`src/rtl/vm_pkg.sv`:
```
// Shared types and constants for the multi-product vending controller.
// Used by vm_coin_decoder and vending_machine_multi.
package vm_pkg;

    // Controller states
    typedef enum logic [1:0] {
        IDLE     = 2'd0,
        COLLECT  = 2'd1,
        DISPENSE = 2'd2,
        CHANGE   = 2'd3
    } vm_state_t;

    // Coin values in 10-cent units
    localparam logic [3:0] COIN_100 = 4'd10;
    localparam logic [3:0] COIN_50  = 4'd5;
    localparam logic [3:0] COIN_20  = 4'd2;
    localparam logic [3:0] COIN_10  = 4'd1;

    // Bit positions inside status_leds
    localparam int LED_IDLE       = 0;
    localparam int LED_COLLECTING = 1;
    localparam int LED_DISPENSING = 2;
    localparam int LED_SOLD_OUT   = 3;

endpackage : vm_pkg

```
`src/rtl/vm_coin_decoder.sv`:
```
// Coin acceptor decoder: turns the one-hot coin strobe into a credit value.
// A zero strobe means "no coin"; any strobe with more than one bit set is
// flagged as multi_hot so the controller can hand the coin back.
module vm_coin_decoder
    import vm_pkg::*;
(
    input  logic [3:0] coin,
    output logic       valid,
    output logic [3:0] value,
    output logic       multi_hot
);

    // Map each legal one-hot coin code to its value; everything else is invalid
    always_comb begin
        valid     = 1'b0;
        value     = 4'd0;
        multi_hot = 1'b0;
        case (coin)
            4'b0000: begin
                valid     = 1'b0;
                multi_hot = 1'b0;
            end
            4'b0001: begin
                valid = 1'b1;
                value = COIN_10;
            end
            4'b0010: begin
                valid = 1'b1;
                value = COIN_20;
            end
            4'b0100: begin
                valid = 1'b1;
                value = COIN_50;
            end
            4'b1000: begin
                valid = 1'b1;
                value = COIN_100;
            end
            default: begin
                multi_hot = 1'b1;
            end
        endcase
    end

endmodule : vm_coin_decoder

```
`src/rtl/vending_machine_multi.sv`:
```
// Multi-product vending controller: product selection, coin collection with
// rejection, cancel / idle-timeout refund, timed motor drive and change output.
// All outputs are registered and derived from the next-state values.
// Optional build macro VM_AUDIT_EN adds a saturating vend counter on
// sales_count; without it sales_count is tied to zero.
module vending_machine_multi
    import vm_pkg::*;
#(
    parameter int NUM_PRODUCTS    = 4,
    parameter int CREDIT_W        = 8,
    parameter int STOCK_W         = 4,
    parameter int INIT_STOCK      = 5,
    parameter int DISPENSE_CYCLES = 4,
    parameter int TIMEOUT_CYCLES  = 1000
)(
    input  logic                             clk,
    input  logic                             reset,
    input  logic [NUM_PRODUCTS-1:0]          product_select,
    input  logic [3:0]                       coin_insert,
    input  logic                             cancel,
    input  logic                             restock,
    input  logic [NUM_PRODUCTS*CREDIT_W-1:0] price_flat,
    output logic [7:0]                       lcd_display,
    output logic [NUM_PRODUCTS-1:0]          motor_control,
    output logic [3:0]                       status_leds,
    output logic                             coin_reject,
    output logic                             change_valid,
    output logic [CREDIT_W-1:0]              change_amount,
    output logic [15:0]                      sales_count
);

    localparam int IDX_W   = (NUM_PRODUCTS > 1) ? $clog2(NUM_PRODUCTS) : 1;
    localparam int TIMER_W = $clog2(TIMEOUT_CYCLES + 1);
    localparam int DCNT_W  = $clog2(DISPENSE_CYCLES + 1);
    localparam int SUM_W   = CREDIT_W + 1;

    localparam logic [TIMER_W-1:0]      TIMER_LAST = TIMER_W'(TIMEOUT_CYCLES - 1);
    localparam logic [DCNT_W-1:0]       DCNT_LAST  = DCNT_W'(DISPENSE_CYCLES - 1);
    localparam logic [SUM_W-1:0]        CREDIT_MAX = {1'b0, {CREDIT_W{1'b1}}};
    localparam logic [STOCK_W-1:0]      STOCK_INIT = STOCK_W'(INIT_STOCK);
    localparam logic [NUM_PRODUCTS-1:0] MOTOR_ONE  = NUM_PRODUCTS'(1);

    // Fit a credit-width value onto the 8-bit display (zero-extend or truncate)
    function automatic logic [7:0] fit_credit(input logic [CREDIT_W-1:0] v);
        logic [CREDIT_W+7:0] ext;
        ext = {8'h00, v};
        return ext[7:0];
    endfunction

    // Display value for a slot index: shown to the user counting from 1
    function automatic logic [7:0] fit_slot(input logic [IDX_W-1:0] v);
        logic [IDX_W+7:0] ext;
        ext = {8'h00, v};
        return ext[7:0] + 8'd1;
    endfunction

    vm_state_t              state_r, state_n;
    logic [IDX_W-1:0]       idx_r, idx_n, sel_idx_s;
    logic                   sel_onehot_s;
    logic [CREDIT_W-1:0]    price_r, price_n;
    logic [CREDIT_W-1:0]    credit_r, credit_n, credit_new_s;
    logic [CREDIT_W-1:0]    change_r, change_n;
    logic [TIMER_W-1:0]     timer_r, timer_n;
    logic [DCNT_W-1:0]      dcnt_r, dcnt_n;
    logic [STOCK_W-1:0]     stock_r [NUM_PRODUCTS];
    logic [STOCK_W-1:0]     stock_n [NUM_PRODUCTS];
    logic                   sold_out_r, sold_out_n;

    logic                   coin_valid_s, coin_multi_s;
    logic [3:0]             coin_value_s;
    logic [SUM_W-1:0]       coin_sum_s;
    logic                   accept_s, reject_s, abort_s;

    logic [NUM_PRODUCTS-1:0] motor_n;
    logic [7:0]              lcd_n;
    logic [3:0]              leds_n;
    logic                    change_valid_n;
    logic [CREDIT_W-1:0]     change_amount_n;

    vm_coin_decoder u_coin_decoder (
        .coin      (coin_insert),
        .valid     (coin_valid_s),
        .value     (coin_value_s),
        .multi_hot (coin_multi_s)
    );

    // Decode the product keypad into a slot index and a one-hot qualifier
    always_comb begin
        sel_onehot_s = $onehot(product_select);
        sel_idx_s    = {IDX_W{1'b0}};
        for (int i = 0; i < NUM_PRODUCTS; i++) begin
            if (product_select[i]) begin
                sel_idx_s = IDX_W'(i);
            end else begin
                sel_idx_s = sel_idx_s;
            end
        end
    end

    // Classify the current coin: credited only in COLLECT without overflow
    always_comb begin
        coin_sum_s = {1'b0, credit_r} + SUM_W'(coin_value_s);
        accept_s   = 1'b0;
        reject_s   = 1'b0;
        if (coin_multi_s) begin
            reject_s = 1'b1;
        end else if (coin_valid_s) begin
            if ((state_r == COLLECT) && (coin_sum_s <= CREDIT_MAX)) begin
                accept_s = 1'b1;
            end else begin
                reject_s = 1'b1;
            end
        end else begin
            accept_s = 1'b0;
            reject_s = 1'b0;
        end
    end

    // Next-state logic for the controller FSM and its datapath registers
    always_comb begin
        state_n      = state_r;
        idx_n        = idx_r;
        price_n      = price_r;
        credit_n     = credit_r;
        change_n     = change_r;
        timer_n      = timer_r;
        dcnt_n       = dcnt_r;
        sold_out_n   = sold_out_r;
        stock_n      = stock_r;
        credit_new_s = credit_r;
        abort_s      = 1'b0;

        case (state_r)
            IDLE: begin
                if (restock) begin
                    for (int i = 0; i < NUM_PRODUCTS; i++) begin
                        stock_n[i] = STOCK_INIT;
                    end
                end else begin
                    stock_n = stock_r;
                end
                // Availability is judged on the stock held before this edge
                if (sel_onehot_s) begin
                    if (stock_r[sel_idx_s] != {STOCK_W{1'b0}}) begin
                        idx_n      = sel_idx_s;
                        price_n    = price_flat[sel_idx_s*CREDIT_W +: CREDIT_W];
                        credit_n   = {CREDIT_W{1'b0}};
                        timer_n    = {TIMER_W{1'b0}};
                        sold_out_n = 1'b0;
                        state_n    = COLLECT;
                    end else begin
                        sold_out_n = 1'b1;
                    end
                end else begin
                    sold_out_n = sold_out_r;
                end
            end

            COLLECT: begin
                if (accept_s) begin
                    credit_new_s = coin_sum_s[CREDIT_W-1:0];
                    timer_n      = {TIMER_W{1'b0}};
                end else begin
                    credit_new_s = credit_r;
                    timer_n      = timer_r + TIMER_W'(1);
                end
                credit_n = credit_new_s;
                // Idle expiry behaves exactly like a cancel request
                abort_s  = cancel || (!accept_s && (timer_r == TIMER_LAST));
                // Cancel wins over a purchase the same coin would complete
                if (abort_s) begin
                    change_n = credit_new_s;
                    state_n  = CHANGE;
                end else if (accept_s && (credit_new_s >= price_r)) begin
                    change_n = credit_new_s - price_r;
                    dcnt_n   = {DCNT_W{1'b0}};
                    state_n  = DISPENSE;
                    if (stock_r[idx_r] != {STOCK_W{1'b0}}) begin
                        stock_n[idx_r] = stock_r[idx_r] - STOCK_W'(1);
                    end else begin
                        stock_n[idx_r] = stock_r[idx_r];
                    end
                end else begin
                    state_n = COLLECT;
                end
            end

            DISPENSE: begin
                if (dcnt_r == DCNT_LAST) begin
                    state_n = CHANGE;
                end else begin
                    dcnt_n = dcnt_r + DCNT_W'(1);
                end
            end

            CHANGE: begin
                credit_n = {CREDIT_W{1'b0}};
                state_n  = IDLE;
            end

            default: begin
                credit_n = {CREDIT_W{1'b0}};
                state_n  = IDLE;
            end
        endcase
    end

    // Output values for the coming cycle, derived from the next state
    always_comb begin
        motor_n = {NUM_PRODUCTS{1'b0}};
        if (state_n == DISPENSE) begin
            motor_n = MOTOR_ONE << idx_n;
        end else begin
            motor_n = {NUM_PRODUCTS{1'b0}};
        end

        case (state_n)
            IDLE:     lcd_n = 8'd0;
            COLLECT:  lcd_n = fit_credit(credit_n);
            DISPENSE: lcd_n = fit_slot(idx_n);
            CHANGE:   lcd_n = fit_credit(change_n);
            default:  lcd_n = 8'd0;
        endcase

        leds_n                 = 4'b0000;
        leds_n[LED_SOLD_OUT]   = sold_out_n;
        leds_n[LED_DISPENSING] = (state_n == DISPENSE);
        leds_n[LED_COLLECTING] = (state_n == COLLECT);
        leds_n[LED_IDLE]       = (state_n == IDLE);

        change_valid_n = (state_n == CHANGE);
        if (change_valid_n) begin
            change_amount_n = change_n;
        end else begin
            change_amount_n = {CREDIT_W{1'b0}};
        end
    end

    // State, datapath and output registers with synchronous reset
    always_ff @(posedge clk) begin
        if (reset) begin
            state_r       <= IDLE;
            idx_r         <= {IDX_W{1'b0}};
            price_r       <= {CREDIT_W{1'b0}};
            credit_r      <= {CREDIT_W{1'b0}};
            change_r      <= {CREDIT_W{1'b0}};
            timer_r       <= {TIMER_W{1'b0}};
            dcnt_r        <= {DCNT_W{1'b0}};
            sold_out_r    <= 1'b0;
            for (int i = 0; i < NUM_PRODUCTS; i++) begin
                stock_r[i] <= STOCK_INIT;
            end
            motor_control <= {NUM_PRODUCTS{1'b0}};
            lcd_display   <= 8'd0;
            status_leds   <= 4'b0001;
            coin_reject   <= 1'b0;
            change_valid  <= 1'b0;
            change_amount <= {CREDIT_W{1'b0}};
        end else begin
            state_r       <= state_n;
            idx_r         <= idx_n;
            price_r       <= price_n;
            credit_r      <= credit_n;
            change_r      <= change_n;
            timer_r       <= timer_n;
            dcnt_r        <= dcnt_n;
            sold_out_r    <= sold_out_n;
            for (int i = 0; i < NUM_PRODUCTS; i++) begin
                stock_r[i] <= stock_n[i];
            end
            motor_control <= motor_n;
            lcd_display   <= lcd_n;
            status_leds   <= leds_n;
            coin_reject   <= reject_s;
            change_valid  <= change_valid_n;
            change_amount <= change_amount_n;
        end
    end

`ifdef VM_AUDIT_EN
    logic [15:0] sales_r;
    logic        audit_coin_r;

    // Count vends on DISPENSE entry (saturating) and strobe each credited coin
    always_ff @(posedge clk) begin
        if (reset) begin
            sales_r      <= 16'h0000;
            audit_coin_r <= 1'b0;
        end else begin
            if ((state_r == COLLECT) && (state_n == DISPENSE) && (sales_r != 16'hFFFF)) begin
                sales_r <= sales_r + 16'd1;
            end else begin
                sales_r <= sales_r;
            end
            audit_coin_r <= accept_s;
        end
    end

    assign sales_count = sales_r;
`else
    assign sales_count = 16'h0000;
`endif

endmodule : vending_machine_multi

```
`config.mk`:
```
export PLATFORM = ihp-sg13g2
export DESIGN_NAME = vending_machine_multi
export DESIGN_NICKNAME = d
export VERILOG_FILES = /design/src/rtl/vm_pkg.sv /design/src/rtl/vm_coin_decoder.sv /design/src/rtl/vending_machine_multi.sv
export SDC_FILE = /design/constraint.sdc
export NUM_CORES = 1
export LEC_CHECK = 0
export CORE_MARGIN = 20
export CORE_UTILIZATION = 30
export CTS_CLUSTER_SIZE = 7
export DETAILED_ROUTE_END_ITERATION = 16
export DONT_BUFFER_PORTS = 1
export GPL_ROUTABILITY_DRIVEN = 0
export SLEW_MARGIN = 20
export SYNTH_ARGS = -nofsm -noshare
export SYNTH_HDL_FRONTEND = slang
export SYNTH_SLANG_ARGS = --single-unit
```
`constraint.sdc`:
```
create_clock -name clk -period 2.6 [get_ports clk]
set_input_delay 0.39 -clock clk [delete_from_list [all_inputs] [get_ports clk]]
set_output_delay 0.39 -clock clk [all_outputs]
set_load 0.01 [all_outputs]
```
==> impl_metrics.yaml, run 1 <==
clock_tree:
  clk_latency_ns: 0.30
  htreeDepth: 4
  cts.clk_slew.worst_paths_ns: 0.03
  cts_tree: "built"
  cts_buffer_depth: 2
  cts.sinks: 83
  cts_root_buf: "buf_8"
  numCtsBuffers: 17
worst_setup_path:
  worstPathArrival_ns: 2.63
  max_stage_delay_ns: 0.30
  start_kind: "register"
  crit_slowest_cell: "or4_1"
  cp-end-kind: "register"
  crit_type: "reg -> reg"
  cp_max_fo: 6
  required_ns: 2.78
  crit_chain: "nor2b_2 > and3_1 > a21oi_1 > or4_1 > xor2_1 > a21o_1 > a221oi_1 > and3_1 > o21ai_1 > buf_2 > a221oi_1 > nor2_1 > or3_1"
drt:
  vias: 5097
  viasPerCell: 6.05
  routedWlPerCell_um: 26.4
  wl_metal4_um: 814
  drt_wl_total_um: 22300
  dr.pass1.iters: 4
  final_antenna_net_count: 0
  drt_iter0_markers: 268
  routed-wl-metal3_um: 9910
  drc: 0
  wl_metal2_um: 11500
die:
  core_um2: 33800
  die_y_um: 226
  die_x_um: 226
  ioPinCount: 86
  well_tap_count: 0
  dieArea_um2: 51300
  start_util_pct: 30.9
  row_count: 48
yosys:
  netlist_area_um2: 10400
  yosys.cell_types.count: 41
  synthSimpleGateAreaFrac_pct: 26.7
  synthCells: 717
  yosysWarnings: 1
  seq_area_frac_synth_pct: 39.0
  synth.top_cell.area_share_pct: 39.0
  ys_top_cells_by_count: "nor2_1 (94), dfrbpq_1 (83), a21oi_1 (69)"
  yosys-top-cells-area: "dfrbpq_1 (39%), nor2_1 (6.5%), a21oi_1 (6.0%)"
  synth_flop_cell: "dfrbpq_1"
  synthXorXnorAreaFrac_pct: 2.78
  synth_compound_area_share_pct: 18.0
  synth_comb_area_leader: "simple AND/OR/NAND/NOR gates"
  synth_mux_area_share_pct: 4.61
  ys_ff_latch: 83
  postSynthAreaPerCell_um2: 14.6
  synth_top_area_cell: "dfrbpq_1"
  synth.most_common_cell: "nor2_1"
power_and_ir_drop:
  p_per_area_nw_per_um2: 287
  ir_drop_mv: 7.77
  finalPower_w: 0.00338
  power_leakage_nw: 1420
sta:
  worst_slew_margin_rel_pct: 85.5
  setup_viol: 0
  max_freq_mhz: 408
  post-route-period-util_pct: 94.3
  clock_skew_ns: 0.00509
  fanout_violations: 1
  min_period_ns: 2.45
  hold_violations: 0
  worstMarginPinSlew_ns: 0.365
  drv_slew: 0
finish:
  nNetsFinal: 875
  instances_no_fill: 842
  nFillCells: 2217
  n_antenna_cell: 0
  area_growth_pct: 13.1
  drive_gt1_share_pct: 6.06
grt:
  grt_start_max_net_pins: 50
  track_usage_pct: 5.78
  gr-total-overflow: 0
  grt_pass1_vias: 5056
  antenna_found_initial: 0
  grt_pass1_wl_um: 33900
outcome:
  violations: "fanout limit"
  status: "complete, but fails checks"
place:
  numPlacedInstances: 798
  portBuffers: 0
  hpwl_um: 17600
worst_hold_path:
  worstHoldPathType: "in -> reg"
run:
  cap_violations: 0
routing by layer:
metal	GRT usage [%]	up-vias	part of all wire [%]
Metal3	9.42	120	45
Metal1	-	2693	-
Metal2	14.1	2284	52
Metal5	0	-	0
Metal4	0.0857	0	3.7
metrics by stage:
| step | cell area, µm² | TNS, ns | setup WS, ns | hold slack [ns] | util, % |
|---|---|---|---|---|---|
| after floorplan | 11100 | 0 | 0.185 | 0.257 | - |
| after global routing | 11800 | -0.0979 | -0.0311 | 0.185 | 34.9 |
| after detailed placement | 10800 | 0 | 0.00596 | 0.276 | 32.1 |
| final | 11800 | 0 | 0.149 | 0.167 | 34.9 |
| after global placement | 10800 | 0 | 0.0442 | 0.277 | 32.1 |
| after CTS | 11700 | 0 | 0.0634 | 0.179 | 34.5 |
placed cells by master, fill, tap and decap left out, drive strengths merged:
cell type / instances
o21ai: 44
mux4: 4
nor2b: 21
a21oi: 74
or2: 6
or4: 3
nand3b: 7
nand2: 46
and3: 8
and2: 25
nor3: 15
or3: 11
nand4: 14
nand3: 14
buf: 89
nand2b: 11
tielo: 16
xnor2: 11
mux2: 18
dfrbpq: 83
a221oi: 16
nor2: 96
tiehi: 83
and4: 3
nor4: 23
a22oi: 20
inv: 46
xor2: 9
a21o: 26
worst max-delay path: cells and delay by family, from the launching register on:
| family | cells | cell delay [ns] |
|---|---|---|
| flops | 1 | 0.26 |
| simple gates | 6 | 1.03 |
| xor+xnor | 1 | 0.14 |
| buf+inv | 1 | 0.11 |
| compound gates | 5 | 0.79 |
state kept, by name, indices dropped and copies added, names as in the netlist:
name	flops
stock_r	16
timer_r	10
change_amount	8
change_r	8
credit_r	8
lcd_display	8
price_r	8
motor_control	4
dcnt_r	3
status_leds	3
idx_r	2
state_r	2
change_valid	1
coin_reject	1
sold_out_r	1
where the power goes:
group	internal [W]	switching, W
logic	0.0000998	0.000167
clock network	0.000935	0.000422
registers	0.00174	0.0000192
path summary, 6_finish.rpt:
path         slack (ns)  startpoint  cells past startpoint        endpoint
max                0.15  state_r[0]                     13  lcd_display[2]
min                0.17       reset                      1      price_r[7]
max reg2reg        0.15  state_r[0]                     13  lcd_display[2]
min reg2reg        0.28   dcnt_r[2]                      2       dcnt_r[2]
cells by family (layout without fill, tap and decap cells):
group / after synthesis / in the layout
multiplexers: 22 / 22
buffers and inverters: 107 / 135
flip-flops: 83 / 83
AO/OA/AOI/OAI: 180 / 180
AND/OR/NAND/NOR: 303 / 303
XOR/XNOR: 20 / 20
other: 2 / 99
final cells by class:
class                      instances  area, µm²  area share (%)
timing repair buffer              72        570            4.83
multi-input combinational        525       5450            46.1
tie                               99        719            6.09
clock buffer                      17        749            6.35
inverter                          33        180            1.52
sequential                        83       4070            34.5
clock inverter                    13       70.8           0.600
what timing repair did:
item | CTS | global route
gates resized for setup | 0 | 5
setup buffers | 0 | 14
setup endpoints to repair | 0 | 41
hold buffers | 0 | 0
hold endpoints to repair | 0 | 0
(Power assumes the default switching activity.)
==> run 2: changes to the inputs <==
Settings changed: ABC_AREA from default to 1.
==> run 2 against run 1 <==
  * The run still ends with fanout limit unresolved
  * Routed wire length is 16% lower
  * Core utilization is 4.0 points higher
  * Power is 6.8% higher
  * Design area is 5.8% lower
  * Worst hold slack worse by 0.0092 ns
  * Clock skew is 0.0071 ns higher
  * First-iteration DRC count is 28% lower
  * Largest power group unchanged
==> impl_metrics.yaml, run 2 <==
yosys:
  postSynthAreaPerCell_um2: 13.5
  netlist_area_um2: 8910
  ys_ff_latch: 83
  ys_top_cells_by_count: "nand2_1 (99), nor2_1 (89), dfrbpq_1 (83)"
  synth.most_common_cell: "nand2_1"
  yosys-top-cells-area: "dfrbpq_1 (46%), nand2_1 (8.1%), nor2_1 (7.3%)"
  synthCells: 658
  synth.top_cell.area_share_pct: 45.7
  yosys.cell_types.count: 29
  synth_top_area_cell: "dfrbpq_1"
  yosysWarnings: 1
  synth_flop_cell: "dfrbpq_1"
  seq_area_frac_synth_pct: 45.7
grt:
  antenna_found_initial: 0
  track_usage_pct: 5.44
  grt_pass1_vias: 4468
  grt_pass1_wl_um: 28200
  grt_start_max_net_pins: 50
  gr-total-overflow: 0
die:
  start_util_pct: 31.2
  well_tap_count: 0
  die_y_um: 212
  row_count: 44
  dieArea_um2: 45100
  die_x_um: 212
  ioPinCount: 86
  core_um2: 28600
sta:
  drv_slew: 0
  post-route-period-util_pct: 98.5
  max_freq_mhz: 390
  fanout_violations: 1
  setup_tns_ns: 0
  clock_skew_ns: 0.0122
  worstMarginPinSlew_ns: 0.346
  worst_slew_margin_rel_pct: 86.2
  setup_viol: 0
  hold_violations: 0
  min_period_ns: 2.56
  rsz0062_at_grt: "true"
drt:
  vias: 4496
  drt_iter0_markers: 193
  routedWlPerCell_um: 21.9
  dr.pass1.iters: 4
  drc: 0
  viasPerCell: 5.28
  drt_wl_total_um: 18600
  final_antenna_net_count: 0
finish:
  n_antenna_cell: 0
  layout_common_cells: "buf_1 (101), nand2_1 (86), dfrbpq_1 (83), tiehi (83), nor2_1 (77)"
  final_area_um2: 11100
  final_common_cell: "buf_1"
  largest_register: "stock_r"
  drive_gt1_share_pct: 11.5
  area_growth_pct: 24.8
  nFillCells: 1852
  largest_register_ffs: 16
  nNetsFinal: 884
  reg_top3: "stock_r: 16 flops, timer_r: 10 flops"
run:
  cap_violations: 0
clock_tree:
  clk_latency_ns: 0.30
  cts.sinks: 83
  htreeDepth: 4
  cts.clk_slew.worst_paths_ns: 0.03
  numCtsBuffers: 17
  cts_root_buf: "buf_8"
  postCtsHoldBufs: 0
  cts_buffer_depth: 2
  cts_tree: "built"
worst_setup_path:
  cp-end-kind: "register"
  path_common_cell: "nand2_2"
  start_kind: "input pin"
  max_stage_delay_ns: 0.23
  cp_max_fo: 7
  worstPathArrival_ns: 2.74
  required_ns: 2.78
  crit_type: "in -> reg"
  r2r_slack_ns: 0.07
  crit_slowest_cell: "nand3_1"
place:
  hpwl_um: 14700
  portBuffers: 0
  dpl-instance-area_um2: 10000
outcome:
  violations: "fanout limit"
  status: "complete, but fails checks"
power_and_ir_drop:
  ir_drop_mv: 3.33
  p_per_area_nw_per_um2: 325
  power_leakage_nw: 1130
worst_hold_path:
  worstHoldPathType: "in -> reg"
## run 2: repair_timing
item	CTS	global route
setup buffers	0	20
endpoints found under the setup margin	0	51
gates resized for setup	0	33
## run 2: report_power, final
part / total, W / switching, W / internal, W
sequential: 0.00182 / 0.0000282 / 0.00179
clock: 0.00136 / 0.000426 / 0.000935
combinational: 0.000432 / 0.000276 / 0.000156
total: 0.00361 / 0.000731 / 0.00288
## run 2: final cells by class
cell class	instances	area, µm²	share of cell area (%)
flip-flops and latches	83	4070	36.6
repair buffers	109	869	7.82
multi-input cells	462	4250	38.3
tie cells	99	719	6.47
clock buffers	17	749	6.74
clock inverters	13	70.8	0.637
inverters	68	386	3.48
## run 2: per-stage QoR
| step | cells | power, W | hold WS, ns | utilization (%) | setup slack [ns] |
|---|---|---|---|---|---|
| floorplan | 755 | 0.00212 | 0.283 | - | -0.104 |
| global placement | 802 | 0.00222 | 0.293 | 35.0 | -0.158 |
| detailed placement | 802 | 0.00223 | 0.297 | 35.0 | -0.259 |
| CTS | 832 | 0.00361 | 0.161 | 37.8 | 0.0400 |
| global route | 851 | 0.00375 | 0.173 | 38.9 | -0.197 |
| finish | 851 | 0.00361 | 0.158 | 38.9 | 0.0384 |
## run 2: critical path, delay by kind of cell
family / cells / cell delay [ns]
and+or+nand+nor: 25 / 1.73
buffers and inverters: 2 / 0.16
AOI/OAI and AO/OA: 3 / 0.48
## run 2: final timing paths
check                  from              to  cells after the start
max          coin_insert[3]  lcd_display[0]                     30
min                   reset     stock_r[15]                      1
min reg2reg      timer_r[2]      timer_r[2]                      2
max reg2reg     credit_r[1]  lcd_display[0]                     26
## run 2: kinds of logic after synthesis
family | share of synthesized area (%)
buffers and inverters | 7.97
AOI/OAI and AO/OA | 13.1
xor gates and xnor gates | 2.93
DFF | 45.7
and+or+nand+nor | 30.1
other | 0.163
## run 2: routing by layer
| metal | up-vias | routed length [µm] | global-route usage (%) |
|---|---|---|---|
| Metal2 | 1941 | 11100 | 14.6 |
| Metal4 | 2 | 495 | 0 |
| Metal3 | 84 | 7020 | 7.92 |
| Metal1 | 2469 | - | - |
| Metal5 | - | 31 | 0 |
==> run 3: changes to the inputs <==
Settings changed: ABC_AREA 1 to default.
Clock period 2.6 ns to 2.4 ns, I/O delays scaled along.
==> run 3 against run 2 <==
  * The flow still finishes with violations (fanout limit)
  * Sequential power rose by 4%
  * Critical endpoint is now stock_r[11]
  * Die area rose by 14%
  * Routed wire length up 24%
  * Flip-flop and latch count stayed put
  * Largest cell class unchanged
  * Non-clock buffer count grew 24
  * Cell count increased by 6.1%
  * Design area grew 12%
  * Sequential share of layout area decreased by 3.7 points
  * Critical path depth is 14 lower
  * Clock-buffer cell count unchanged
  * Clock skew rose by 0.0018 ns
==> impl_metrics.yaml, run 3 (same netlist as run 1, synthesis figures left out) <==
outcome:
  status: "complete, but fails checks"
  violations: "fanout limit"
sta:
  fanout_violations: 1
  setup_viol: 0
  min_period_ns: 2.36
  rsz0062_at_grt: "true"
  post-route-period-util_pct: 98.4
  worstMarginPinSlew_ns: 0.455
  clock_skew_ns: 0.0140
  worst_slew_margin_rel_pct: 81.9
  hold_ws_ns: 0.121
  hold_violations: 0
  max_freq_mhz: 423
  drv_slew: 0
worst_setup_path:
  cp-end-kind: "register"
  r2r_slack_ns: 0.04
  required_ns: 2.58
  cp_max_fo: 8
  start_kind: "register"
  worstPathArrival_ns: 2.54
  reg2reg_depth: 16
  reg2reg_to: "stock_r[11]"
  crit_type: "reg -> reg"
  rr_startpoint: "credit_r[1]"
power_and_ir_drop:
  ir_drop_mv: 8.19
  p_per_area_nw_per_um2: 299
  internal_power_w: 0.00302
  finalPower_w: 0.00370
  switching_power_w: 0.000687
  power_frac_seq_pct: 51.3
  pwr-share-clk_pct: 40.2
  swShare_pct: 18.5
  power_frac_comb_pct: 8.4
  power_leakage_nw: 1370
worst_hold_path:
  holdPathStages: 1
  worstHoldPathType: "in -> reg"
  hold_end: "credit_r[0]"
  hp-start: "reset"
clock_tree:
  numCtsBuffers: 17
  cts.clk_slew.worst_paths_ns: 0.03
  cts_buffer_depth: 2
  cts.sinks: 83
  clk_latency_ns: 0.31
  cts_tree: "built"
  htreeDepth: 4
  cts_root_buf: "buf_8"
place:
  numPlacedInstances: 847
  dpl-instance-area_um2: 11200
  portBuffers: 0
  hpwl_um: 18100
drt:
  routed-wl-metal3_um: 10100
  wl_metal2_um: 12600
  final_antenna_net_count: 0
  drt_iter0_markers: 301
  dr.pass1.iters: 4
  drt_wl_total_um: 23100
  viasPerCell: 5.88
  wl_metal4_um: 463
  routedWlPerCell_um: 25.6
  drc: 0
  vias: 5312
die:
  die_y_um: 226
  start_util_pct: 30.9
  die_x_um: 226
  ioPinCount: 86
  row_count: 48
  dieArea_um2: 51300
  well_tap_count: 0
  core_um2: 33800
grt:
  gr-total-overflow: 0
  track_usage_pct: 5.95
  antenna_found_initial: 0
  grt_start_max_net_pins: 50
  grt_pass1_wl_um: 34900
  grt_pass1_vias: 5188
finish:
  layout_common_cells: "buf_1 (111), nor2_1 (88), tiehi (83)"
  final_common_cell: "buf_1"
  largest_register: "stock_r"
  final_area_um2: 12400
  largest_register_ffs: 16
  nFillCells: 2248
  nNetsFinal: 936
  area_growth_pct: 18.8
  drive_gt1_share_pct: 9.08
  instances_no_fill: 903
  n_antenna_cell: 0
  reg_top3: "stock_r: 16 flops, timer_r: 10 flops"
run:
  cap_violations: 0
[run 3: cell types whose count changed in the layout (fill, tap and decap cells not counted), sizes merged, moves of 12 or more]
| cell | before | now |
|---|---|---|
| nor4 | 7 | 23 |
| and2 | 5 | 25 |
| nand2b | 24 | 11 |
| o21ai | 32 | 44 |
| buf | 126 | 150 |
| nor2b | 9 | 21 |
| nand3 | 42 | 14 |
| a21oi | 56 | 74 |
| a22oi | 32 | 20 |
| a21o | 0 | 26 |
| a221oi | 1 | 16 |
| nand2 | 119 | 46 |
| inv | 81 | 46 |
| mux2 | 0 | 18 |
[run 3: per-layer routing]
metal / GRT usage, % / part of all wire (%) / vias up
Metal5: 0 / 0 / -
Metal4: 0.0257 / 2.0 / 0
Metal3: 9.45 / 44 / 92
Metal2: 14.9 / 54 / 2410
Metal1: - / - / 2810
[run 3: power by group through the flow]
stage	clock (W)	combinational (W)	sequential [W]
2_1_floorplan	0	0.000261	0.00191
3_3_place_gp	0	0.000289	0.00192
3_5_place_dp	0	0.000291	0.00192
4_1_cts	0.00152	0.000292	0.00190
5_1_grt	0.00158	0.000346	0.00190
6_report	0.00149	0.000313	0.00190
[run 3: repair_timing]
item	in CTS	in global routing
pin swaps	1	39
setup buffers	0	27
setup endpoints to repair	1	46
gates cloned	0	0
hold buffers	0	0
gates resized for setup	0	32
[run 3: how the worst max path moves through the flow]
| stage | startpoint | to | slack [ns] | cells after the start |
|---|---|---|---|---|
| 6_report | credit_r[1] | stock_r[11] | 0.04 | 16 |
| 5_1_grt | credit_r[2] | stock_r[11] | -0.18 | 16 |
| 4_1_cts | credit_r[1] | lcd_display[1] | 0.01 | 13 |
| 3_5_place_dp | coin_insert[3] | lcd_display[1] | -0.1 | 14 |
| 3_3_place_gp | coin_insert[3] | lcd_display[1] | -0.08 | 14 |
| 2_1_floorplan | coin_insert[0] | lcd_display[0] | 0.02 | 15 |
[run 3: area by class of cell]
class / count / area [µm²] / area share [%]
repair buffers: 133 / 1060 / 8.55
clock inverters: 13 / 70.8 / 0.571
tie cells: 99 / 719 / 5.80
clock buffers: 17 / 749 / 6.05
inverters: 33 / 180 / 1.45
flip-flops and latches: 83 / 4080 / 32.9
multi-input cells: 525 / 5540 / 44.7
[run 3: worst max-delay path, cell delays in order, from the launching register on]
cell and delay (ns):
dfrbpq_2 0.23, a21o_1 0.15, a22oi_1 0.10, nor4_2 0.16
buf_2 0.13, or4_1 0.12, buf_1 0.09, xnor2_1 0.10
a221oi_1 0.10, a221oi_1 0.20, nand3_1 0.17, a21oi_2 0.17
buf_8 0.12, nand3_1 0.14, buf_2 0.13, nor2_2 0.06
a21o_1 0.08
[run 3: stage by stage]
step / TNS [ns] / util, % / setup slack (ns)
2_1_floorplan: 0 / - / 0.0153
3_3_place_gp: -0.367 / 33.2 / -0.0787
3_5_place_dp: -1.07 / 33.2 / -0.0991
4_1_cts: 0 / 35.6 / 0.0127
5_1_grt: -2.38 / 36.7 / -0.175
6_report: 0 / 36.7 / 0.0375
